$ cat config.mk
export PLATFORM = asap7
export DESIGN_NAME = output_port_allocator
export DESIGN_NICKNAME = d
export VERILOG_FILES = /design/src/rtl/output_port_allocator.sv
export SDC_FILE = /design/constraint.sdc
export NUM_CORES = 1
export LEC_CHECK = 0
export BUFFER_PORTS_ARGS = -buffer_cell BUFx2_ASAP7_75t_R
export CAP_MARGIN = 20
export CORE_MARGIN = 1
export CORE_UTILIZATION = 30
export CORNER = BC
export CTS_BUF_LIST = BUFx16f_ASAP7_75t_R
export DETAILED_ROUTE_END_ITERATION = 10
export PLACE_DENSITY = 0.49
export SLEW_MARGIN = 0
export SYNTH_ARGS = -nofsm -noshare
export SYNTH_HDL_FRONTEND = slang
export SYNTH_SLANG_ARGS = --single-unit
export TNS_END_PERCENT = 5
$ cat constraint.sdc
# times in ps, capacitances in fF
create_clock -name clk -period 365 [get_ports clk]
set_input_delay 36.5 -clock clk [delete_from_list [all_inputs] [get_ports clk]]
set_output_delay 36.5 -clock clk [all_outputs]
set_load 3 [all_outputs]
$ cat src/rtl/output_port_allocator.sv
// output_port_allocator: per-output-port round-robin switch allocator with packet lock and credit gating
module output_port_allocator #(
  parameter int NUM_IN = 5,
  parameter int IDX_W  = 3
) (
  input  logic              clk,
  input  logic              rst,
  input  logic [NUM_IN-1:0] req,
  input  logic [NUM_IN-1:0] req_head,
  input  logic [NUM_IN-1:0] req_tail,
  input  logic              credit_avail,
  output logic [NUM_IN-1:0] grant,
  output logic [IDX_W-1:0]  grant_idx,
  output logic              out_unit_en,
  output logic              credit_decre,
  output logic              locked,
  output logic              proto_err
);
  typedef enum logic {IDLE, LOCKED} state_t;
  state_t           state, state_nxt;
  logic [IDX_W-1:0] rr_ptr, rr_ptr_nxt, owner, owner_nxt, win;
  logic             win_vld, proto_nxt;
  logic [NUM_IN-1:0] elig;
  assign elig = req & req_head;
  always_comb begin
    win = '0;
    win_vld = 1'b0;
    for (int k = NUM_IN - 1; k >= 0; k--) begin
      if (elig[(int'(rr_ptr) + k) % NUM_IN]) begin
        win_vld = 1'b1;
        win = IDX_W'((int'(rr_ptr) + k) % NUM_IN);
      end
    end
  end
  always_comb begin
    state_nxt = state;
    rr_ptr_nxt = rr_ptr;
    owner_nxt = owner;
    proto_nxt = proto_err;
    grant = '0;
    grant_idx = '0;
    if (state == IDLE) begin
      if (|(req & ~req_head)) proto_nxt = 1'b1;
      if (win_vld && credit_avail) begin
        grant = NUM_IN'(1) << win;
        grant_idx = win;
        rr_ptr_nxt = (win == IDX_W'(NUM_IN - 1)) ? '0 : win + IDX_W'(1);
        if (!req_tail[win]) begin
          owner_nxt = win;
          state_nxt = LOCKED;
        end
      end
    end else begin
      if (req[owner] && req_head[owner]) proto_nxt = 1'b1;
      if (req[owner] && credit_avail) begin
        grant = NUM_IN'(1) << owner;
        grant_idx = owner;
        if (req_tail[owner]) state_nxt = IDLE;
      end
    end
    if (rst) begin
      grant = '0;
      grant_idx = '0;
    end
  end
  always_ff @(posedge clk or posedge rst) begin
    if (rst) begin
      state <= IDLE;
      rr_ptr <= '0;
      owner <= '0;
      proto_err <= 1'b0;
    end else begin
      state <= state_nxt;
      rr_ptr <= rr_ptr_nxt;
      owner <= owner_nxt;
      proto_err <= proto_nxt;
    end
  end
  assign out_unit_en = |grant;
  assign credit_decre = |grant;
  assign locked = (state == LOCKED);
endmodule
======== Yosys cells after proc, flatten, opt, wreduce, memory -nomap -nowiden ========
Cells that the tools add are included.
storage, ports and cells
  flip-flop bits (word level) ............. 8
  bits of input ports ..................... 18
  output and inout port bits .............. 12
operators by class
  add/subtract/negate cells ............... 5
  div/mod/pow operators ................... 5
  order comparisons ....................... 7
  equal/unequal tests ..................... 2
  shift-type cells ........................ 2
  mux-type cells .......................... 50
  bitwise logic cells ..................... 5
  reduce and logical (&&, ||, !) cells .... 9
operators with widths
  kind                                                                           count
  32-bit by 5-bit less-than comparator with 1-bit output, second input constant  5
  32-bit by 4-bit modulo with 32-bit output, second input constant               4
  4-bit by 4-bit modulo with 32-bit output, second input constant                1
  3-bit 2-to-1 mux                                                               10
  1-bit binary-select mux with 3-bit select                                      9
  1-bit 2-to-1 mux                                                               27
  5-bit 2-to-1 mux                                                               4
  5-bit bitwise AND                                                              2
  5-bit OR reduction                                                             2
  1-bit by 3-bit left shift with 5-bit output, first input constant              2
  3-bit by 2-bit adder with 4-bit output, second input constant                  2
  3-bit by 4-bit less-than comparator with 1-bit output, second input constant   2
  5-bit inverter                                                                 1
  3-bit by 1-bit adder with 4-bit output, second input constant                  1
  3-bit by 3-bit adder with 4-bit output, second input constant                  1
  2-bit AND reduction                                                            2
  3-bit by 1-bit adder with 3-bit output, second input constant                  1
  3-bit equality test, second input constant                                     1
  1-bit logical AND                                                              3
  3-bit AND reduction                                                            1
  2-bit by 1-bit != test with 1-bit output, second input constant                1
  1-bit inverter                                                                 2
  2-bit nonzero test                                                             1

======== Longest topological paths before layout ========
Gate-level depths: netlist of the first run.
  depth in word-level cells ............... 15
  gate-level depth with buffers ........... 14
  depth with buffers taken out ............ 10

======== Worst setup path before layout of the first run ========
OpenSTA, ideal clock, no wires.
  path kind ............................... register to output
  start ................................... reg rr_ptr[2]
  end ..................................... out out_unit_en
  arrival ................................. 304.9 ps
  required time ........................... 328.5 ps
  path slack .............................. 23.6 ps
  cell stages (with the launch flop) ...... 14
  buffers on the path ..................... 3
  cell sequence ........................... DFFASRHQNx1 BUFx6f XNOR2x1 NAND2x2 AO32x1 OA211x2 OA221x2 AO21x1 BUFx6f OR2x2 AOI21x1 OR3x1 AO21x1 BUFx2
between the ends
  word-level cells in the longest chain between the ends .. 15
  elaborated cells on any way between the ends .. 40
  classes of those cells .................. add/sub: 4; div: 5; shift: 1; mux: 28; reduce/logical: 2
ends and longest elaborated chain
  what                                                                              line    RTL
  from (decl)                                                                       21      logic [IDX_W-1:0] rr_ptr, rr_ptr_nxt, owner, owner_nxt, win;
  from (signal assigned)                                                            74      rr_ptr <= rr_ptr_nxt;
  3-bit by 3-bit adder with 4-bit output                                            29, 31
  32-bit by 4-bit modulo with 32-bit output                                         29, 31
  1-bit binary-select mux with 3-bit select                                         29      if (elig[(int'(rr_ptr) + k) % NUM_IN]) begin
  1-bit 2-to-1 mux (implied by the code) (2 in a row)                               29
  3-bit 2-to-1 mux or 1-bit 2-to-1 mux (tied branches) (5 in a row)                 29
  1-bit by 3-bit left shift with 5-bit output or 1-bit logical AND (tied branches)  45, 44
  5-bit 2-to-1 mux (*)                                                              44      if (win_vld && credit_avail) begin
  5-bit 2-to-1 mux (*)                                                              42      if (state == IDLE) begin
  5-bit 2-to-1 mux (*)                                                              61      if (rst) begin
  via grant[4]                                                                      12      output logic [NUM_IN-1:0] grant,
  5-bit OR reduction (*)                                                            n/a
  to (decl)                                                                         14      output logic out_unit_en,
The timed path passes the listed nets; every way through them passes the cells marked *. The select of a mux whose other input is x is not followed.

======== Worst setup path in the final report of the first run ========
  start ................................... reg rr_ptr[1]
  end ..................................... out out_unit_en
between the ends
  word-level cells in the longest chain between the ends .. 15
  elaborated cells on any way between the ends .. 40
  classes of those cells .................. add/sub: 4; div: 5; shift: 1; mux: 28; reduce/logical: 2
ends and longest elaborated chain
  what                                                                              line    RTL
  3-bit by 3-bit adder with 4-bit output                                            29, 31
  32-bit by 4-bit modulo with 32-bit output                                         29, 31
  1-bit binary-select mux with 3-bit select                                         29
  1-bit 2-to-1 mux (implied by the code) (2 in a row)                               29
  3-bit 2-to-1 mux or 1-bit 2-to-1 mux (tied branches) (5 in a row)                 29
  1-bit by 3-bit left shift with 5-bit output or 1-bit logical AND (tied branches)  45, 44
  5-bit 2-to-1 mux (*)                                                              44
  5-bit 2-to-1 mux (*)                                                              42
  5-bit 2-to-1 mux (*)                                                              61
  5-bit OR reduction (*)                                                            79      assign out_unit_en = |grant;
Mark *: on every way between the ends. The rest lies on a longest branch, timed or not. The select of a mux whose other input is x is not followed.

==> flow_summary.ini, run 1 <==
[detailed_routing]
ant_nets = 0
dr_wl_m4_um = 71
m3_wirelength_um = 330
vias = 2408
wl_per_cell_um = 2.03
drtPass1Iterations = 3
vias_per_cell = 7.04
route.layer.m2.wl_um = 281
wirelength_um = 694
drt-initial-drc-count = 44
post-route-drc-count = 0

[pwr]
sw_frac_of_total_pct = 47.2
pwr-share-comb_pct = 83.5
seq_power_share_pct = 7.7
cellPowerDensity_mw_per_mm2 = 33500
clkPwrFrac_pct = 8.7
internal_power_uw = 566
power_switching_uw = 507
leakagePower_nw = 20.2
vdd_ir_drop_max_v = 0.00589

[clock_tree]
cts_root_buf = BUFx16f
cts.hold.buffers_added = 0
tritoncts = done
clk_pin_slew_ps = 6
cts_htree_levels = 1
clockBufferDepth = 2
insertion_delay_ps = 27
numCtsBuffers = 3
numClockSinks = 8

[sta]
slew_violations = 0
finalSetupViolations = 0
hold-worst-slack_ps = 34.3
max_freq_mhz = 2800
timing.final.crit_period_ps = 357
period_share_pct = 97.9
rsz0062_at_grt = true
slew_headroom_pct = 77.8
clock_skew_ps = 1.22
worst_pin_slew_ps = 71.0
fin_ws_ps = 7.65
hold_violations = 0

[synth]
synthFlopType = DFFASRHQNx1
synthesis.area_um2 = 26.4
syn_avg_cell_area_um2 = 0.113
synth_seq_cells = 8
syn_inst = 234
seq_area_frac_synth_pct = 11.5
yosys_warnings = 1
synthDistinctLibCells = 42
synthArstFlopShare_pct = 100

[global_route]
gr-usage-all-layers_pct = 6.43
grt_start_max_net_pins = 22
first_global_vias = 2172
grt_first_pass_wirelength_um = 1050
grt_overflow = 0

[setup_path]
cp-start-kind = register
crit_path_end_kind = primary output
cp.arrival_ps = 321
path_cells = BUFx6f, OR3x1, AO32x1, OA211x2, OA221x2, AO21x2, BUFx3, NOR2x1, OA21x2, AO21x1, BUFx2
slowest_stage = DFFASRHQNx1
worst-path-buf-inv = 3
crit_type = register to primary output
cp_slowest_stage_delay_ps = 50
worstPathRequired_ps = 329
crit_path_max_fanout = 21
cp_top_family = compound AO/OA/AOI/OAI gates

[cells_and_area]
post-route-util_pct = 37.3
mostFrequentLayoutCells = 29 x BUFx2, 19 x AND2x2, 18 x NAND2x1, 17 x OR3x1, 17 x AO21x1
fin_nets = 294
areaGrowthSynthToFinish_pct = 21.5
final_layout_size_suffix_gt1_share_pct = 46.4
fill_cells = 465
design_area_um2 = 32.0
antenna_cells = 0
final_common_cell = BUFx2

[place]
routabilityCongestion = 0.553
place_ws_ps = 10.3
io_buffers = 29
dp_hpwl_um = 551
place_area_um2 = 29.9

[floorplanning]
num_rows = 34
die_h_um = 11.4
floorplan.initialDensity_pct = 30.7
ioPinCount = 30
die_area_um2 = 129
core_um2 = 85.8
die_x_um = 11.4

[min_path]
hold_path_class = input pin to asynchronous set/reset pin

[run_status]
run_status = complete, no violations

[job]
max-cap-violations = 0
==> registers in the layout, indices dropped and copies added (netlist names) <==
| name | count |
|---|---|
| proto_err | 1 |
| rr_ptr | 3 |
| locked | 1 |
| owner | 3 |
==> area by class of cell <==
class,count,area [um2],area share (%)
clock buffer,3,0.962,3.01
inverter,17,0.802,2.50
multi-input combinational,191,21.1,65.8
sequential,8,3.03,9.47
tap,68,1.98,6.19
tie,8,0.350,1.09
timing repair buffer,47,3.81,11.9
==> per-stage QoR <==
| step | TNS, ps | power [mW] | instances |
|---|---|---|---|
| 2_1_floorplan | 0 | 0.851 | 241 |
| 3_3_place_gp | 0 | 0.935 | 329 |
| 3_5_place_dp | 0 | 0.931 | 329 |
| 4_1_cts | 0 | 1.05 | 335 |
| 5_1_grt | -0.373 | 1.11 | 342 |
| 6_report | 0 | 1.07 | 342 |
==> kinds of logic (layout without fill, tap and decap cells) <==
logic type	Yosys count	count (layout)	share of synthesized area (%)
AND/OR/NAND/NOR	99	99	34.6
AO/OA/AOI/OAI	87	87	42.0
buffers and inverters	34	67	8.74
flip-flops	8	8	11.5
XOR/XNOR	4	4	2.49
adder cells (fa/ha/maj)	1	1	0.498
other	1	8	0.166
==> cells in the mapped netlist (4+ instances only) <==
library cell	count	area [um2]
AOI211x1	4	0.700
DFFASRHQNx1	8	3.03
OR2x2	8	0.700
OR3x1	18	1.57
NAND2x1	18	1.57
OA21x2	8	0.816
OA31x2	5	1.09
OA211x2	16	1.87
BUFx2	9	0.656
AO32x1	4	0.467
AND3x1	13	1.14
INVx1	15	0.656
AND2x2	19	1.66
AO21x1	18	1.57
OAI21x1	4	0.467
BUFx3	5	0.437
NOR2x1	13	1.14
AOI21x1	8	0.933
AO221x1	4	0.583
==> final timing paths <==
path,endpoint,slack [ps],depth (start not counted),from
worst max-delay path,out_unit_en,8,11,rr_ptr[1]
worst min-delay path,locked,34,2,rst
worst max register to register,owner[0],41,11,rr_ptr[2]
worst min register to register,proto_err,49,2,proto_err
max in group asynchronous,owner[2],314,2,rst
min in group clk,owner[2],36,3,req_tail[4]
==> power by group through the flow <==
stage	logic [mW]	clock network [mW]	registers [mW]
after floorplan	0.782	0	0.0686
after global placement	0.849	0	0.0853
after detailed placement	0.845	0	0.0856
after CTS	0.868	0.0946	0.0845
after global routing	0.931	0.0966	0.0847
final	0.896	0.0938	0.0830
==> repair_timing <==
action | in CTS | in global routing
pin swaps | 0 | 9
endpoints found under the hold margin | 0 | 0
setup buffers | 3 | 6
cloned | 0 | 1
setup endpoints to repair | 8 | 4
gates resized for setup | 6 | 6
==> per-layer routing <==
layer | up-vias | global-route usage [%] | part of all wire [%]
M2 | 1317 | 15.2 | 40
M4 | 12 | 1.85 | 10
M6 | 0 | 0 | 0
M7 | - | 0 | 0
M3 | 145 | 13.0 | 48
M1 | 934 | - | -
M5 | 0 | 0.993 | 1.4
(Power assumes the default switching activity.)
==> run 2: changes to the inputs <==
ABC_AREA = 1   (was not set)
CAP_MARGIN = 10   (was 20)
CELL_PAD_IN_SITES_DETAIL_PLACEMENT = 1   (was not set)
CELL_PAD_IN_SITES_GLOBAL_PLACEMENT = 1   (was not set)
PLACE_DENSITY = 0.6   (was 0.49)
==> run 2 against run 1 <==
- the run now ends with negative setup slack unresolved
- synthesized cell count is 15% higher
- design area increased by 17%
- core utilization increased by 3.7 points
- global-route usage is 0.61 points higher
- clock-buffer cell count unchanged
- first-iteration DRC count is 6.8% higher
- via count is 5.8% higher
- clock skew is 0.43 ps lower
- register-to-register slack barely moved
- wire length increased by 12%
- critical path type unchanged
- critical path depth is 6 higher
- cell count increased by 21%
==> flow_summary.ini, run 2 <==
[run_status]
run_status = finished, violations left
failed_checks = negative setup slack

[synth]
seq_area_frac_synth_pct = 10.7
ys_top_cells_by_area = OAI21x1 14%, NAND2x1 11%, AOI21x1 11%, DFFASRHQNx1 11%, NOR2x1 8.9%
synthTopCellsByCount = 41 x INVx1, 36 x NAND2x1, 33 x OAI21x1
yosys_warnings = 1
syn_avg_cell_area_um2 = 0.105
synthFlopType = DFFASRHQNx1
synthDistinctLibCells = 29
synth.most_common_cell = INVx1
synth_seq_cells = 8
yosysTopAreaCellShare_pct = 13.6
synth_top_cell_by_area = OAI21x1
syn_inst = 270
synthArstFlopShare_pct = 100
synthesis.area_um2 = 28.4

[sta]
finalSetupViolations = 5
fin_ws_ps = -14.7
fin_tns_setup_ps = -41.7
max_freq_mhz = 2630
clock_skew_ps = 0.789
period_share_pct = 104
rsz0062_at_grt = true
worst_pin_slew_ps = 54.8
slew_violations = 0
timing.final.crit_period_ps = 380
slew_headroom_pct = 82.9
hold_violations = 0

[floorplanning]
floorplan.initialDensity_pct = 31.1
num_rows = 35
die_h_um = 11.7
die_area_um2 = 138
ioPinCount = 30
core_um2 = 91.3
die_x_um = 11.7

[clock_tree]
cts_root_buf = BUFx16f
cts_htree_levels = 1
clockBufferDepth = 2
numCtsBuffers = 3
insertion_delay_ps = 27
numClockSinks = 8
cts.hold.buffers_added = 0
tritoncts = done
clk_pin_slew_ps = 6

[cells_and_area]
antenna_cells = 0
fill_cells = 649
largestRegisters = owner x3, rr_ptr x3
design_area_um2 = 37.5
finalNonFillerCells = 415
final_layout_size_suffix_gt1_share_pct = 35.1
areaGrowthSynthToFinish_pct = 32.0
fin_nets = 365
mostFrequentLayoutCells = 39 x INVx1, 39 x BUFx3, 33 x OAI21x1, 33 x NAND2x1, 29 x NOR2x1

[setup_path]
cp-start-kind = register
cp.arrival_ps = 343
cp_slowest_stage_delay_ps = 51
crit_type = register to primary output
slowest_stage = DFFASRHQNx1
crit_path_max_fanout = 6
crit_path_end_kind = primary output
crit_top_cell = OAI21x1
worstPathRequired_ps = 329
worst-path-buf-inv = 2
cp_top_family = simple AND/OR/NAND/NOR gates
path_cells = BUFx3, OAI21x1, OAI21x1, NAND2x1, NAND2x1, OAI21x1, NOR2x1, OAI21x1, OAI21x1, AOI21x1, NOR2x2, NOR2x2, NAND2x2, NAND2x2, OAI21x1, NAND3x2, BUFx6f

[place]
dp_hpwl_um = 651
dp_cells = 388
routabilityCongestion = 0.556
io_buffers = 29
place_area_um2 = 33.9

[detailed_routing]
drt-initial-drc-count = 47
wl_per_cell_um = 1.87
vias = 2547
ant_nets = 0
drtPass1Iterations = 4
post-route-drc-count = 0
vias_per_cell = 6.14
wirelength_um = 774

[global_route]
first_global_vias = 2373
grt_start_max_net_pins = 16
grt_overflow = 0
gr-usage-all-layers_pct = 7.03
grt_first_pass_wirelength_um = 1220

[min_path]
hold_path_class = input pin to asynchronous set/reset pin

[job]
max-cap-violations = 0
-- run 2: cell count changes after synthesis, sizes merged, moves of 8 or more --
cell and delta:
INV +33, OAI21 +29, NAND2 +23, NOR2 +19
AOI21 +18, OR3 -17, OA211 -16, BUF -12
NAND3 +8, OR2 -8
-- run 2: cell families after synthesis --
logic type | synth area share [%]
other cells | 0.154
flops | 10.7
buf+inv | 10.3
simple gates | 41.5
compound gates | 35.7
xor+xnor | 1.69
-- run 2: path summary, 6_finish.rpt --
check                       startpoint      endpoint  slack (ps)  cells past startpoint
setup / recovery             rr_ptr[0]  credit_decre         -15                     17
hold / removal                     rst      owner[2]          21                      2
setup reg to reg             rr_ptr[2]      owner[0]          41                     16
hold reg to reg               owner[2]      owner[2]          49                      1
max in group asynchronous          rst     rr_ptr[1]         330                      2
min in group clk           req_tail[4]      owner[2]          31                      3
-- run 2: per-layer routing --
layer  track usage (%)  vias to the layer above  routed length (um)
M3                14.2                       99                 383
M5               0.974                        0                  16
M1                   -                     1027                   -
M4                1.18                       20                  45
M2                17.5                     1401                 327
M6                   0                        0                   0
M7                   0                        -                   0
-- run 2: metrics by stage --
stage / setup slack (ps) / hold slack [ps] / utilization [%]
3_5_place_dp: 1.10 / 48.4 / 37.1
5_1_grt: -24.1 / 21.4 / 41.0
3_3_place_gp: 1.81 / 48.2 / 37.1
6_report: -14.7 / 20.5 / 41.0
4_1_cts: -13.9 / 21.2 / 39.6
2_1_floorplan: -8.28 / 33.9 / -
-- run 2: cell type report --
cell class / count / area, um2 / share of cell area (%)
clock buffers: 3 / 0.962 / 2.57
well taps: 70 / 2.04 / 5.45
multi-input cells: 206 / 22.6 / 60.2
inverters: 50 / 2.38 / 6.34
repair buffers: 70 / 6.15 / 16.4
flip-flops and latches: 8 / 3.03 / 8.09
tie cells: 8 / 0.350 / 0.933
-- run 2: what timing repair did --
item,CTS,global route
endpoints found under the setup margin,7,8
pin swaps,12,15
setup buffers,11,13
resized for setup,7,6
Power of run 2 is left out: the tool's default activity adds up to more than one toggle a clock period on the data nets, which glitch-free logic cannot reach.
